===== src/rtl/cpu_pkg.sv =====
// Shared definitions for the 16-bit stack CPU.
// Holds the bus widths, the fetch state encoding and the literal opcode prefix.
package cpu_pkg;

   localparam int ADDR_W  = 16;
   localparam int INSTR_W = 18;

   localparam logic [1:0] OPC_DT = 2'b00;

   typedef enum logic [1:0] {
      FS_IDLE = 2'd0,
      FS_RUN  = 2'd1,
      FS_DONE = 2'd2
   } fetch_state_e;

endpackage


===== src/rtl/fetch_sequencer.sv =====
// Instruction-fetch controller: owns the fetch PC, addresses the program ROM
// and holds the fetched word in a valid/ready instruction register.
module fetch_sequencer
   import cpu_pkg::*;
#(
   parameter int ADDR_W   = cpu_pkg::ADDR_W,
   parameter int INSTR_W  = cpu_pkg::INSTR_W,
   parameter int PROG_LEN = 11
) (
   input  logic              i_clk,
   input  logic              i_rst,
   input  logic              i_run,
   input  logic              i_halt_req,
   input  logic              i_jump,
   input  logic [0:ADDR_W-1] i_jump_addr,
   output logic [0:ADDR_W-1] o_rom_addr,
   input  logic [0:INSTR_W-1] i_rom_instr,
   output logic [0:INSTR_W-1] o_instr,
   output logic [0:ADDR_W-1] o_pc,
   output logic              o_instr_valid,
   input  logic              i_instr_ready,
   output logic              o_is_data,
   output logic              o_halted
);

   fetch_state_e       state_q, state_d;
   logic [0:ADDR_W-1]  fetch_pc_q, fetch_pc_d;
   logic [0:ADDR_W-1]  pc_q, pc_d;
   logic [0:INSTR_W-1] instr_q, instr_d;
   logic               valid_q, valid_d;
   logic               in_range;
   logic               xfer;
   logic               load;

   assign in_range = (fetch_pc_q < ADDR_W'(PROG_LEN));
   assign xfer     = valid_q & i_instr_ready;

   always_comb begin
      state_d    = state_q;
      fetch_pc_d = fetch_pc_q;
      pc_d       = pc_q;
      instr_d    = instr_q;
      valid_d    = valid_q;
      load       = 1'b0;
      if (xfer)
         valid_d = 1'b0;
      if (i_jump) begin
         // Redirect flushes the held word; the decoder still counts a
         // transfer that coincides with it.
         fetch_pc_d = i_jump_addr;
         valid_d    = 1'b0;
         if (state_q == FS_DONE)
            state_d = FS_RUN;
      end else begin
         unique case (state_q)
            FS_IDLE: begin
               if (i_run)
                  state_d = FS_RUN;
            end
            FS_RUN: begin
               if (i_halt_req)
                  state_d = FS_IDLE;
               else if (!in_range && !valid_q)
                  state_d = FS_DONE;
               else
                  load = in_range & (~valid_q | i_instr_ready);
            end
            FS_DONE: ;
            default: state_d = FS_IDLE;
         endcase
      end
      if (load) begin
         instr_d    = i_rom_instr;
         pc_d       = fetch_pc_q;
         valid_d    = 1'b1;
         fetch_pc_d = fetch_pc_q + ADDR_W'(1);
      end
   end

   always_ff @(posedge i_clk or posedge i_rst) begin
      if (i_rst) begin
         state_q    <= FS_IDLE;
         fetch_pc_q <= '0;
         pc_q       <= '0;
         instr_q    <= '0;
         valid_q    <= 1'b0;
      end else begin
         state_q    <= state_d;
         fetch_pc_q <= fetch_pc_d;
         pc_q       <= pc_d;
         instr_q    <= instr_d;
         valid_q    <= valid_d;
      end
   end

   assign o_rom_addr    = in_range ? fetch_pc_q : '0;
   assign o_instr       = instr_q;
   assign o_pc          = pc_q;
   assign o_instr_valid = valid_q;
   assign o_is_data     = (instr_q[0:1] == OPC_DT);
   assign o_halted      = (state_q == FS_DONE);

endmodule


===== config.mk =====
export PLATFORM = asap7
export DESIGN_NAME = fetch_sequencer
export DESIGN_NICKNAME = d
export VERILOG_FILES = /design/src/rtl/cpu_pkg.sv /design/src/rtl/fetch_sequencer.sv
export SDC_FILE = /design/constraint.sdc
export NUM_CORES = 1
export LEC_CHECK = 0
export ABC_AREA = 0
export ABC_CLOCK_PERIOD_IN_PS = 390
export BUFFER_PORTS_ARGS = -buffer_cell BUFx4_ASAP7_75t_R
export CAP_MARGIN = 20
export CORE_MARGIN = 3
export CORE_UTILIZATION = 23
export CORNER = BC
export CTS_CLUSTER_DIAMETER = 25
export DETAILED_ROUTE_END_ITERATION = 7
export SLEW_MARGIN = 20
export SYNTH_ARGS = -nofsm -noshare
export SYNTH_HDL_FRONTEND = slang
export SYNTH_SLANG_ARGS = --single-unit
export TNS_END_PERCENT = 100

===== constraint.sdc =====
# times in ps, capacitances in fF
create_clock -name i_clk -period 390 [get_ports i_clk]
set_clock_uncertainty 15 [all_clocks]
set_input_delay 0 -clock i_clk [delete_from_list [all_inputs] [get_ports i_clk]]
set_output_delay 0 -clock i_clk [all_outputs]
set_load 5 [all_outputs]

# Yosys cells after proc, flatten, opt, wreduce, memory -nomap -nowiden
# Cells that the tools add are included.
# Widths: inputs -> output; s select.
[word_totals]
reg_bits = 53
out_inout_bits = 53
word_cells = 41
[op_classes]
add_sub_neg = 1
n_lt_le_gt_ge = 1
eq_ne = 6
mux = 16
bitwise = 4
reduce_logical = 8
[op_table]
columns = ["cell", "n"]
rows = [
  ["$mux 16", 3],
  ["$add 16x1->16 const B", 1],
  ["$lt 16x4->1 const B", 1],
  ["$mux 2", 5],
  ["$mux 1", 7],
  ["$pmux 2 s3", 1],
  ["$logic_not 2->1", 2],
  ["$ne 4x4->1 const B", 1],
  ["$reduce_and 4->1", 1],
  ["$ne 3x3->1 const B", 1],
  ["$reduce_bool 3->1", 1],
  ["$and 1x1->1", 2],
  ["$eq 2x1->1 const B", 1],
  ["$eq 2x2->1 const B", 1],
  ["$logic_not 1->1", 2],
  ["$ne 2x1->1 const B", 1],
  ["$ne 2x2->1 const B", 1],
  ["$reduce_bool 2->1", 1],
  ["$logic_and 1x1->1", 1],
  ["$not 1->1", 1],
  ["$or 1x1->1", 1],
]

# Longest topological paths before layout
# Gate-level depths: netlist of run 1.
[logic_depth]
word_depth = 8
ltp_mapped = 8

# Least setup slack after synthesis of run 1
# Ideal clock, no wire load.
[synth_path]
path_kind = "flip-flop to flip-flop"
from = "reg fetch_pc_q[14] (netlist name)"
to = "reg pc_q (netlist bit o_pc[10])"
setup_ps = 14.7
arrival_ps = 168.9
slack_ps = 191.4
path_stages_with_launch = 7
period_less_slack_ps = 198.6
path_cell_list = "DFFASRHQNx1 > OR2x2 > AO21x2 > NAND3x2 > BUFx6f > BUFx3 > AND2x2"
[synth_via]
elab_chain_cells = 7
elab_cells_between_ends = 8
[synth_lines]
columns = ["element", "line_no", "rtl"]
rows = [
  ["start, declared", "fetch_sequencer.sv:27", "logic [0:ADDR_W-1] fetch_pc_q, fetch_pc_d;"],
  ["start signal, assigned", "fetch_sequencer.sv:89", "fetch_pc_q <= fetch_pc_d;"],
  ["$lt 16x4->1 *", "fetch_sequencer.sv:35", "assign in_range = (fetch_pc_q < ADDR_W'(PROG_LEN));"],
  ["$logic_not 1->1", "fetch_sequencer.sv:63", "else if (!in_range && !valid_q)"],
  ["$logic_and 1x1->1", "fetch_sequencer.sv:63", ""],
  ["$mux 1 *", "fetch_sequencer.sv:63", ""],
  ["$mux 1 *", "fetch_sequencer.sv:61", "if (i_halt_req)"],
  ["$mux 1 *", "fetch_sequencer.sv:55", "unique case (state_q)"],
  ["$mux 1 *", "fetch_sequencer.sv:47", "if (i_jump) begin"],
  ["end signal, assigned", "fetch_sequencer.sv:90", "pc_q <= pc_d;"],
  ["end, declared", "fetch_sequencer.sv:28", "logic [0:ADDR_W-1] pc_q, pc_d;"],
]
# Every way passes the cells marked *; elsewhere a longest branch is shown, timed or not.
# A chain may end at the register's enable or synchronous reset.

# Final worst setup path of run 1
[layout_path]
from = "reg fetch_pc_q[8] (netlist name)"
to = "reg instr_q (netlist bit o_instr[11])"
[layout_via]
elab_chain_cells = 7
elab_cells_between_ends = 8
[layout_lines]
columns = ["element", "line_no", "rtl"]
rows = [
  ["$lt 16x4->1 *", "fetch_sequencer.sv:35", ""],
  ["$logic_not 1->1", "fetch_sequencer.sv:63", ""],
  ["$logic_and 1x1->1", "fetch_sequencer.sv:63", ""],
  ["$mux 1 *", "fetch_sequencer.sv:63", ""],
  ["$mux 1 *", "fetch_sequencer.sv:61", ""],
  ["$mux 1 *", "fetch_sequencer.sv:55", ""],
  ["$mux 1 *", "fetch_sequencer.sv:47", ""],
  ["end signal, assigned", "fetch_sequencer.sv:91", "instr_q <= instr_d;"],
  ["end, declared", "fetch_sequencer.sv:29", "logic [0:INSTR_W-1] instr_q, instr_d;"],
]
# Marks and branches as above.

==> results.sh, run 1 <==
export IMPL_final_period_minus_worst_setup_slack_ps=283
export IMPL_wirelength_um=1010
export IMPL_cts_reportedPaths_clkPinSlew_ps=24
export IMPL_wp_data_required_ps=407
export IMPL_period_share_pct=72.5
export IMPL_worstSetupStartpointType="flop"
export IMPL_cts_buffer_depth=2
export IMPL_vias_in_the_first_global_route=2930
export IMPL_first_iter_violations=79
export IMPL_post_synth_inst_count=242
export IMPL_max_slew_margin_pct=47.4
export IMPL_final_max_slew_viol_count=0
export IMPL_critical_path_cell_chain="AND4x1 -> AND3x1 -> NAND3x2 -> BUFx6f -> NAND2x1 -> OA21x2 -> BUFx2"
export IMPL_vdd_ir_drop_worst_v=0.00243
export IMPL_timing_worst_setup_path_type="reg -> reg"
export IMPL_fin_nets=560
export IMPL_synth_async_sr_flop_share_pct=100
export IMPL_io_pin_count=93
export IMPL_yosysWarnings=1
export IMPL_rr_startpoint="fetch_pc_q[8]$_DFFE_PP0P_"
export IMPL_grt_util_all_layers_pct=3.46
export IMPL_clk_latency_worst_skew_pair_ps=45
export IMPL_worstPathArrival_ps=300
export IMPL_cts_root_buffer="BUFx4_ASAP7_75t_R"
export IMPL_setup_tns_final_ps=0
export IMPL_p_leak_nw=35.0
export IMPL_dpl_hpwl_um=744
export IMPL_gpl_final_weighted_congestion=0.520
export IMPL_cp_slowest_stage_delay_ps=47
export IMPL_area_delta_synth_final_pct=65.4
export IMPL_ys_types=29
export IMPL_placement_rows=45
export IMPL_cts_repair_resized=0
export IMPL_cp_max_fo=30
export IMPL_regToRegSetupSlack_ps=107
export IMPL_cap_viol_max_count=0
export IMPL_worst_hold_path_type="in -> reg"
export IMPL_cp_end_kind="flop"
export IMPL_finalPower_mw=0.407
export IMPL_final_core_utilization_pct=39.2
export IMPL_cts_sinks=53
export IMPL_start_util_pct=23.7
export IMPL_worst_hold_path_num_cells=6
export IMPL_powerDensity_nw_per_um2=6870
export IMPL_numPortBuffers=80
export IMPL_grt_setup_unrepaired="false"
export IMPL_mappedNetlistArea_um2=35.8
export IMPL_crit_reg2reg_capture="o_instr[11]$_DFFE_PP0P_"
export IMPL_dominantRegCellSynth="DFFASRHQNx1_ASAP7_75t_R"
export IMPL_htree_levels=2
export IMPL_detail_route_wl_per_cell_um=1.65
export IMPL_critical_path_slowest_cell="DFFASRHQNx1_ASAP7_75t_R"
export IMPL_die_area_um2=341
export IMPL_grt_remaining_overflow=0
export IMPL_setup_viol_count_final=0
export IMPL_cts_tree="done"
export IMPL_run_status="finished clean"
export IMPL_core_area_um2=151
export IMPL_drt_antenna_violating_nets=0
export IMPL_worst_r2r_cell_count=7
export IMPL_final_cell_mix="BUFx2_ASAP7_75t_R, BUFx4_ASAP7_75t_R, DFFASRHQNx1_ASAP7_75t_R, TIEHIx1_ASAP7_75t_R, INVx1_ASAP7_75t_R"
export IMPL_ys_seq_area_share_pct=56.1
export IMPL_achievable_frequency_ghz=3.54
export IMPL_timing_hold_worst_start="i_jump_addr[9]"
export IMPL_ratio_of_cells_with_drive_above_1_in_the_final_layout_pct=54.6
export IMPL_drt_pass1_iter_count=2
export IMPL_global_route_wire_length_before_repair_um=1490
export IMPL_die_height_um=18.5
export IMPL_cts_made_buffers=5
export IMPL_antennaDiodeCount=0
export IMPL_max_slew_worst_pin_slew_ps=168
export IMPL_post_route_drc_count=0
export IMPL_ys_seq_elements=53
export IMPL_routed_via_count=3080
export IMPL_synthesis_area_per_instance_um2=0.148
export IMPL_layout_commonest_cell="BUFx2_ASAP7_75t_R"
export IMPL_worst_hold_path_endpoint="fetch_pc_q[9]$_DFFE_PP0P_"
export IMPL_drt_vias_per_instance=5.05
export IMPL_floorplan_die_width_um=18.5
export IMPL_pin_count_of_the_biggest_net_entering_global_routing=35
export IMPL_hold_viol=0
## per-layer routing
layer	wire [um]	vias up	track usage, %
M1	-	1227	-
M2	356	1636	6.39
M3	442	157	6.37
M4	124	60	2.51
M5	84	0	1.85
M6	0	0	0
M7	0	-	0
## per-stage QoR
step                      setup WS [ps]  cell area [um^2]  hold WS, ps  instances
after floorplan                     191              38.5        -12.7        305
after global placement              136              47.5         4.72        454
after detailed placement            132              47.5         4.71        454
after CTS                           117              55.9        -32.3        565
after global routing               96.1              59.2        0.497        610
final                               107              59.2         1.64        610
## critical path, delay by kind of cell, from the launching register on
family | cells | cell delay (ps)
buffers and inverters | 2 | 46
AO/OA/AOI/OAI | 1 | 17
AND/OR/NAND/NOR | 4 | 125
flip-flops | 1 | 47
## worst max path at each step
stage	to	slack, ps	start	cells after the start
3_3_place_gp	o_instr[10]$_DFFE_PP0P_	136	fetch_pc_q[3]$_DFFE_PP0P_	6
4_1_cts	o_instr[11]$_DFFE_PP0P_	117	fetch_pc_q[8]$_DFFE_PP0P_	7
3_5_place_dp	o_instr[10]$_DFFE_PP0P_	132	fetch_pc_q[1]$_DFFE_PP0P_	6
5_1_grt	o_instr[11]$_DFFE_PP0P_	96	fetch_pc_q[8]$_DFFE_PP0P_	7
2_1_floorplan	o_pc[10]$_DFFE_PP0P_	191	fetch_pc_q[14]$_DFFE_PP0P_	6
6_report	o_instr[11]$_DFFE_PP0P_	107	fetch_pc_q[8]$_DFFE_PP0P_	7
## flip-flops by register name, indices dropped and copies added, names as in the netlist
name and cells:
o_pc 16, o_instr 18, state_q 2, fetch_pc_q 16, o_instr_valid 1
## repair_timing
action                                 4_1_cts  5_1_grt
setup buffers                                0        0
endpoints found under the hold margin       61       60
hold buffers                               104       45
## cell usage after synthesis, types with 2 or more instances
cell type / n / area [um^2]
INVx1_ASAP7_75t_R: 44 / 1.92
OR2x2_ASAP7_75t_R: 2 / 0.175
AO21x1_ASAP7_75t_R: 17 / 1.49
BUFx2_ASAP7_75t_R: 16 / 1.17
NOR2x1_ASAP7_75t_R: 15 / 1.31
NAND2x1_ASAP7_75t_R: 21 / 1.84
DFFASRHQNx1_ASAP7_75t_R: 53 / 20.1
AO32x1_ASAP7_75t_R: 3 / 0.350
AND3x1_ASAP7_75t_R: 7 / 0.612
BUFx3_ASAP7_75t_R: 4 / 0.350
OA21x2_ASAP7_75t_R: 22 / 2.25
OA211x2_ASAP7_75t_R: 2 / 0.233
AND4x1_ASAP7_75t_R: 5 / 0.510
AOI21x1_ASAP7_75t_R: 2 / 0.233
AND2x2_ASAP7_75t_R: 15 / 1.31
## area by class of cell
cell class | count | area [um^2]
repair buffers | 231 | 19.3
clock inverters | 1 | 0.0729
well taps | 90 | 2.62
clock buffers | 6 | 0.744
flip-flops and latches | 53 | 20.1
multi-input cells | 120 | 11.6
inverters | 44 | 1.92
fillers | 734 | 91.7
tie cells | 65 | 2.84
## report_power, final
group / total, mW / internal, mW / switching (mW)
registers: 0.180 / 0.169 / 0.0117
clock network: 0.113 / 0.0497 / 0.0633
logic: 0.113 / 0.0645 / 0.0489
total: 0.407 / 0.283 / 0.124
## kinds of logic after synthesis
family / Yosys count / share of synthesized area, %
AO/OA/AOI/OAI: 50 / 14.2
XOR/XNOR: 1 / 0.448
buffers and inverters: 67 / 11.1
flip-flops: 53 / 56.1
other: 2 / 0.244
AND/OR/NAND/NOR: 69 / 17.9
Power figures use the tool's default switching activity.
==> inputs of run 2 (changes only) <==
--- a/config.mk
+++ b/config.mk
@@ -5,8 +5,8 @@
 export SDC_FILE = /design/constraint.sdc
 export NUM_CORES = 1
 export LEC_CHECK = 0
-export ABC_AREA = 0
-export ABC_CLOCK_PERIOD_IN_PS = 390
+export ABC_AREA = 1
+export ABC_CLOCK_PERIOD_IN_PS = 245
 export BUFFER_PORTS_ARGS = -buffer_cell BUFx4_ASAP7_75t_R
 export CAP_MARGIN = 20
 export CORE_MARGIN = 3
==> constraint.sdc (replaced) <==
# times in ps, capacitances in fF
create_clock -name i_clk -period 245 [get_ports i_clk]
set_clock_uncertainty 15 [all_clocks]
set_input_delay 0 -clock i_clk [delete_from_list [all_inputs] [get_ports i_clk]]
set_output_delay 0 -clock i_clk [all_outputs]
set_load 5 [all_outputs]
==> results.sh, run 2 <==
export IMPL_run_status="finished clean"
export IMPL_netlist_area_leader_share_pct=50.6
export IMPL_setup_viol_count_final=0
export IMPL_mappedNetlistArea_um2=39.7
export IMPL_hold_viol=0
export IMPL_dpl_hpwl_um=797
export IMPL_floorplan_die_width_um=19.1
export IMPL_wp_data_required_ps=261
export IMPL_worst_hold_path_type="in -> async"
export IMPL_cp_max_fo=18
export IMPL_final_seq_area_um2=20.1
export IMPL_setup_tns_final_ps=0
export IMPL_cts_tree="done"
export IMPL_cts_buffer_depth=2
export IMPL_worstSetupStartpointType="flop"
export IMPL_ys_types=28
export IMPL_drt_pass1_iter_count=3
export IMPL_timing_worst_setup_path_type="reg -> reg"
export IMPL_post_synth_inst_count=279
export IMPL_core_area_um2=166
export IMPL_global_route_wire_length_before_repair_um=1560
export IMPL_filler_cell_count=805
export IMPL_whs_ps=1.86
export IMPL_dominantRegCellSynth="DFFASRHQNx1_ASAP7_75t_R"
export IMPL_grt_remaining_overflow=0
export IMPL_preCtsSetupSlack_ps=8.90
export IMPL_clock_power_share_pct=25.9
export IMPL_cap_viol_max_count=0
export IMPL_ys_seq_area_share_pct=50.6
export IMPL_period_share_pct=94.8
export IMPL_yosysWarnings=1
export IMPL_vdd_ir_drop_worst_v=0.00253
export IMPL_synthesis_area_per_instance_um2=0.142
export IMPL_p_int_mw=0.443
export IMPL_cp_end_kind="flop"
export IMPL_io_pin_count=93
export IMPL_layout_commonest_cell="BUFx2_ASAP7_75t_R"
export IMPL_seqPwrFrac_pct=42.7
export IMPL_final_instance_count_without_filler_cells=670
export IMPL_postLayoutCellArea_um2=64.8
export IMPL_finalPower_mw=0.663
export IMPL_grt_util_all_layers_pct=3.35
export IMPL_die_height_um=19.1
export IMPL_clk_latency_worst_skew_pair_ps=45
export IMPL_final_cell_mix="BUFx2_ASAP7_75t_R, BUFx4_ASAP7_75t_R, DFFASRHQNx1_ASAP7_75t_R, TIEHIx1_ASAP7_75t_R, INVx1_ASAP7_75t_R"
export IMPL_p_switching_mw=0.220
export IMPL_max_slew_worst_pin_slew_ps=133
export IMPL_area_delta_synth_final_pct=63.3
export IMPL_leading_post_synthesis_cells_by_instance_count="DFFASRHQNx1_ASAP7_75t_R, INVx1_ASAP7_75t_R, NOR2x1_ASAP7_75t_R"
export IMPL_pin_count_of_the_biggest_net_entering_global_routing=54
export IMPL_multi_input_comb_area_um2=15.5
export IMPL_start_util_pct=23.9
export IMPL_gpl_final_weighted_congestion=0.561
export IMPL_detail_route_wl_per_cell_um=1.61
export IMPL_final_max_slew_viol_count=0
export IMPL_htree_levels=2
export IMPL_die_area_um2=366
export IMPL_drt_antenna_violating_nets=0
export IMPL_final_period_minus_worst_setup_slack_ps=232
export IMPL_wirelength_um=1080
export IMPL_detailed_place_area_um2=52.4
export IMPL_worstPathArrival_ps=249
export IMPL_drt_vias_per_instance=4.89
export IMPL_cts_root_buffer="BUFx4_ASAP7_75t_R"
export IMPL_max_slew_margin_pct=58.4
export IMPL_powerDensity_nw_per_um2=10200
export IMPL_fin_nets=616
export IMPL_placed_cells_incl_taps=505
export IMPL_worst_slack_ps=12.7
export IMPL_flip_flop_count_of_the_largest_register_all_copies_and_words_added=18
export IMPL_synth_most_common_cell="DFFASRHQNx1_ASAP7_75t_R"
export IMPL_power_share_switching_pct=33.2
export IMPL_synthTopCellsByArea="DFFASRHQNx1_ASAP7_75t_R, NOR2x1_ASAP7_75t_R, AOI21x1_ASAP7_75t_R"
export IMPL_power_combinational_fraction_pct=31.4
export IMPL_ys_seq_elements=53
export IMPL_placement_rows=47
export IMPL_p_leak_nw=38.4
export IMPL_cts_sinks=53
export IMPL_cts_reportedPaths_clkPinSlew_ps=22
export IMPL_vias_in_the_first_global_route=3124
export IMPL_cts_repair_resized=0
export IMPL_yosysTopAreaCell="DFFASRHQNx1_ASAP7_75t_R"
export IMPL_cts_made_buffers=5
export IMPL_post_route_drc_count=0
export IMPL_achievable_frequency_ghz=4.30
export IMPL_antennaDiodeCount=0
export IMPL_first_iter_violations=81
export IMPL_numPortBuffers=80
export IMPL_grt_setup_unrepaired="false"
export IMPL_ratio_of_cells_with_drive_above_1_in_the_final_layout_pct=49.3
export IMPL_synth_async_sr_flop_share_pct=100
export IMPL_routed_via_count=3279
export IMPL_final_core_utilization_pct=39.1
[run 2: changes by cell type after synthesis, sizes merged, moves of 3 or more]
cell	previous run	this run
NOR2	16	43
AOI21	2	25
OA21	22	1
OAI21	1	10
NAND2	21	28
AND3	7	2
INV	44	49
AND2	15	18
AO21	18	15
AO32	3	0
[run 2: area by class of cell]
cell class / count / area share (%)
flip-flops and latches: 53 / 31.0
inverters: 49 / 3.42
clock inverters: 1 / 0.135
well taps: 94 / 4.23
clock buffers: 6 / 1.06
repair buffers: 247 / 31.9
multi-input cells: 155 / 23.9
tie cells: 65 / 4.38
[run 2: metal layers]
| metal | up-vias | wire length, um | part of all wire, % | track usage [%] |
|---|---|---|---|---|
| M5 | 0 | 62 | 5.8 | 1.29 |
| M1 | 1358 | - | - | - |
| M4 | 47 | 124 | 12 | 2.52 |
| M6 | 0 | 0 | 0 | 0 |
| M7 | - | 0 | 0 | 0 |
| M2 | 1744 | 386 | 36 | 6.12 |
| M3 | 130 | 502 | 47 | 6.51 |
[run 2: critical path: stages (launching register included)]
cell	delay [ps]
DFFASRHQNx1_ASAP7_75t_R	53
NAND2x1_ASAP7_75t_R	16
NOR2x1_ASAP7_75t_R	13
NAND2x1_ASAP7_75t_R	18
NOR3x2_ASAP7_75t_R	26
NAND2x2_ASAP7_75t_R	23
BUFx6f_ASAP7_75t_R	24
NOR2x1_ASAP7_75t_R	13
AOI21x1_ASAP7_75t_R	10
[run 2: path summary, 6_finish.rpt]
kind,to,slack (ps),start,cells after the start
max in group asynchronous,state_q[1]$_DFFE_PP0P_,177,i_rst,5
worst min-delay path,o_instr[3]$_DFFE_PP0P_,2,i_rst,5
worst max register to register,o_instr[5]$_DFFE_PP0P_,13,fetch_pc_q[11]$_DFFE_PP0P_,8
worst min register to register,o_pc[13]$_DFFE_PP0P_,24,o_pc[13]$_DFFE_PP0P_,1
worst max-delay path,o_instr[5]$_DFFE_PP0P_,13,fetch_pc_q[11]$_DFFE_PP0P_,8
min in group i_clk,o_instr_valid$_DFFE_PP0P_,2,i_jump,6
[run 2: kinds of logic after synthesis]
| logic type | count (synthesis) | share of synthesized area (%) |
|---|---|---|
| buf+inv | 70 | 10.4 |
| compound gates | 51 | 13.8 |
| other cells | 2 | 0.220 |
| simple gates | 101 | 24.1 |
| xor+xnor | 2 | 0.808 |
| flops | 53 | 50.6 |
[run 2: power groups by stage]
stage / combinational, mW / clock (mW) / sequential [mW]
after detailed placement: 0.150 / 0 / 0.291
after CTS: 0.192 / 0.179 / 0.283
after global placement: 0.149 / 0 / 0.291
after global routing: 0.219 / 0.187 / 0.285
after floorplan: 0.113 / 0 / 0.291
final: 0.208 / 0.172 / 0.283
[run 2: timing repair]
action	4_1_cts	5_1_grt
hold endpoints to repair	90	29
hold buffers	104	46
setup buffers	0	7
setup endpoints to repair	0	20
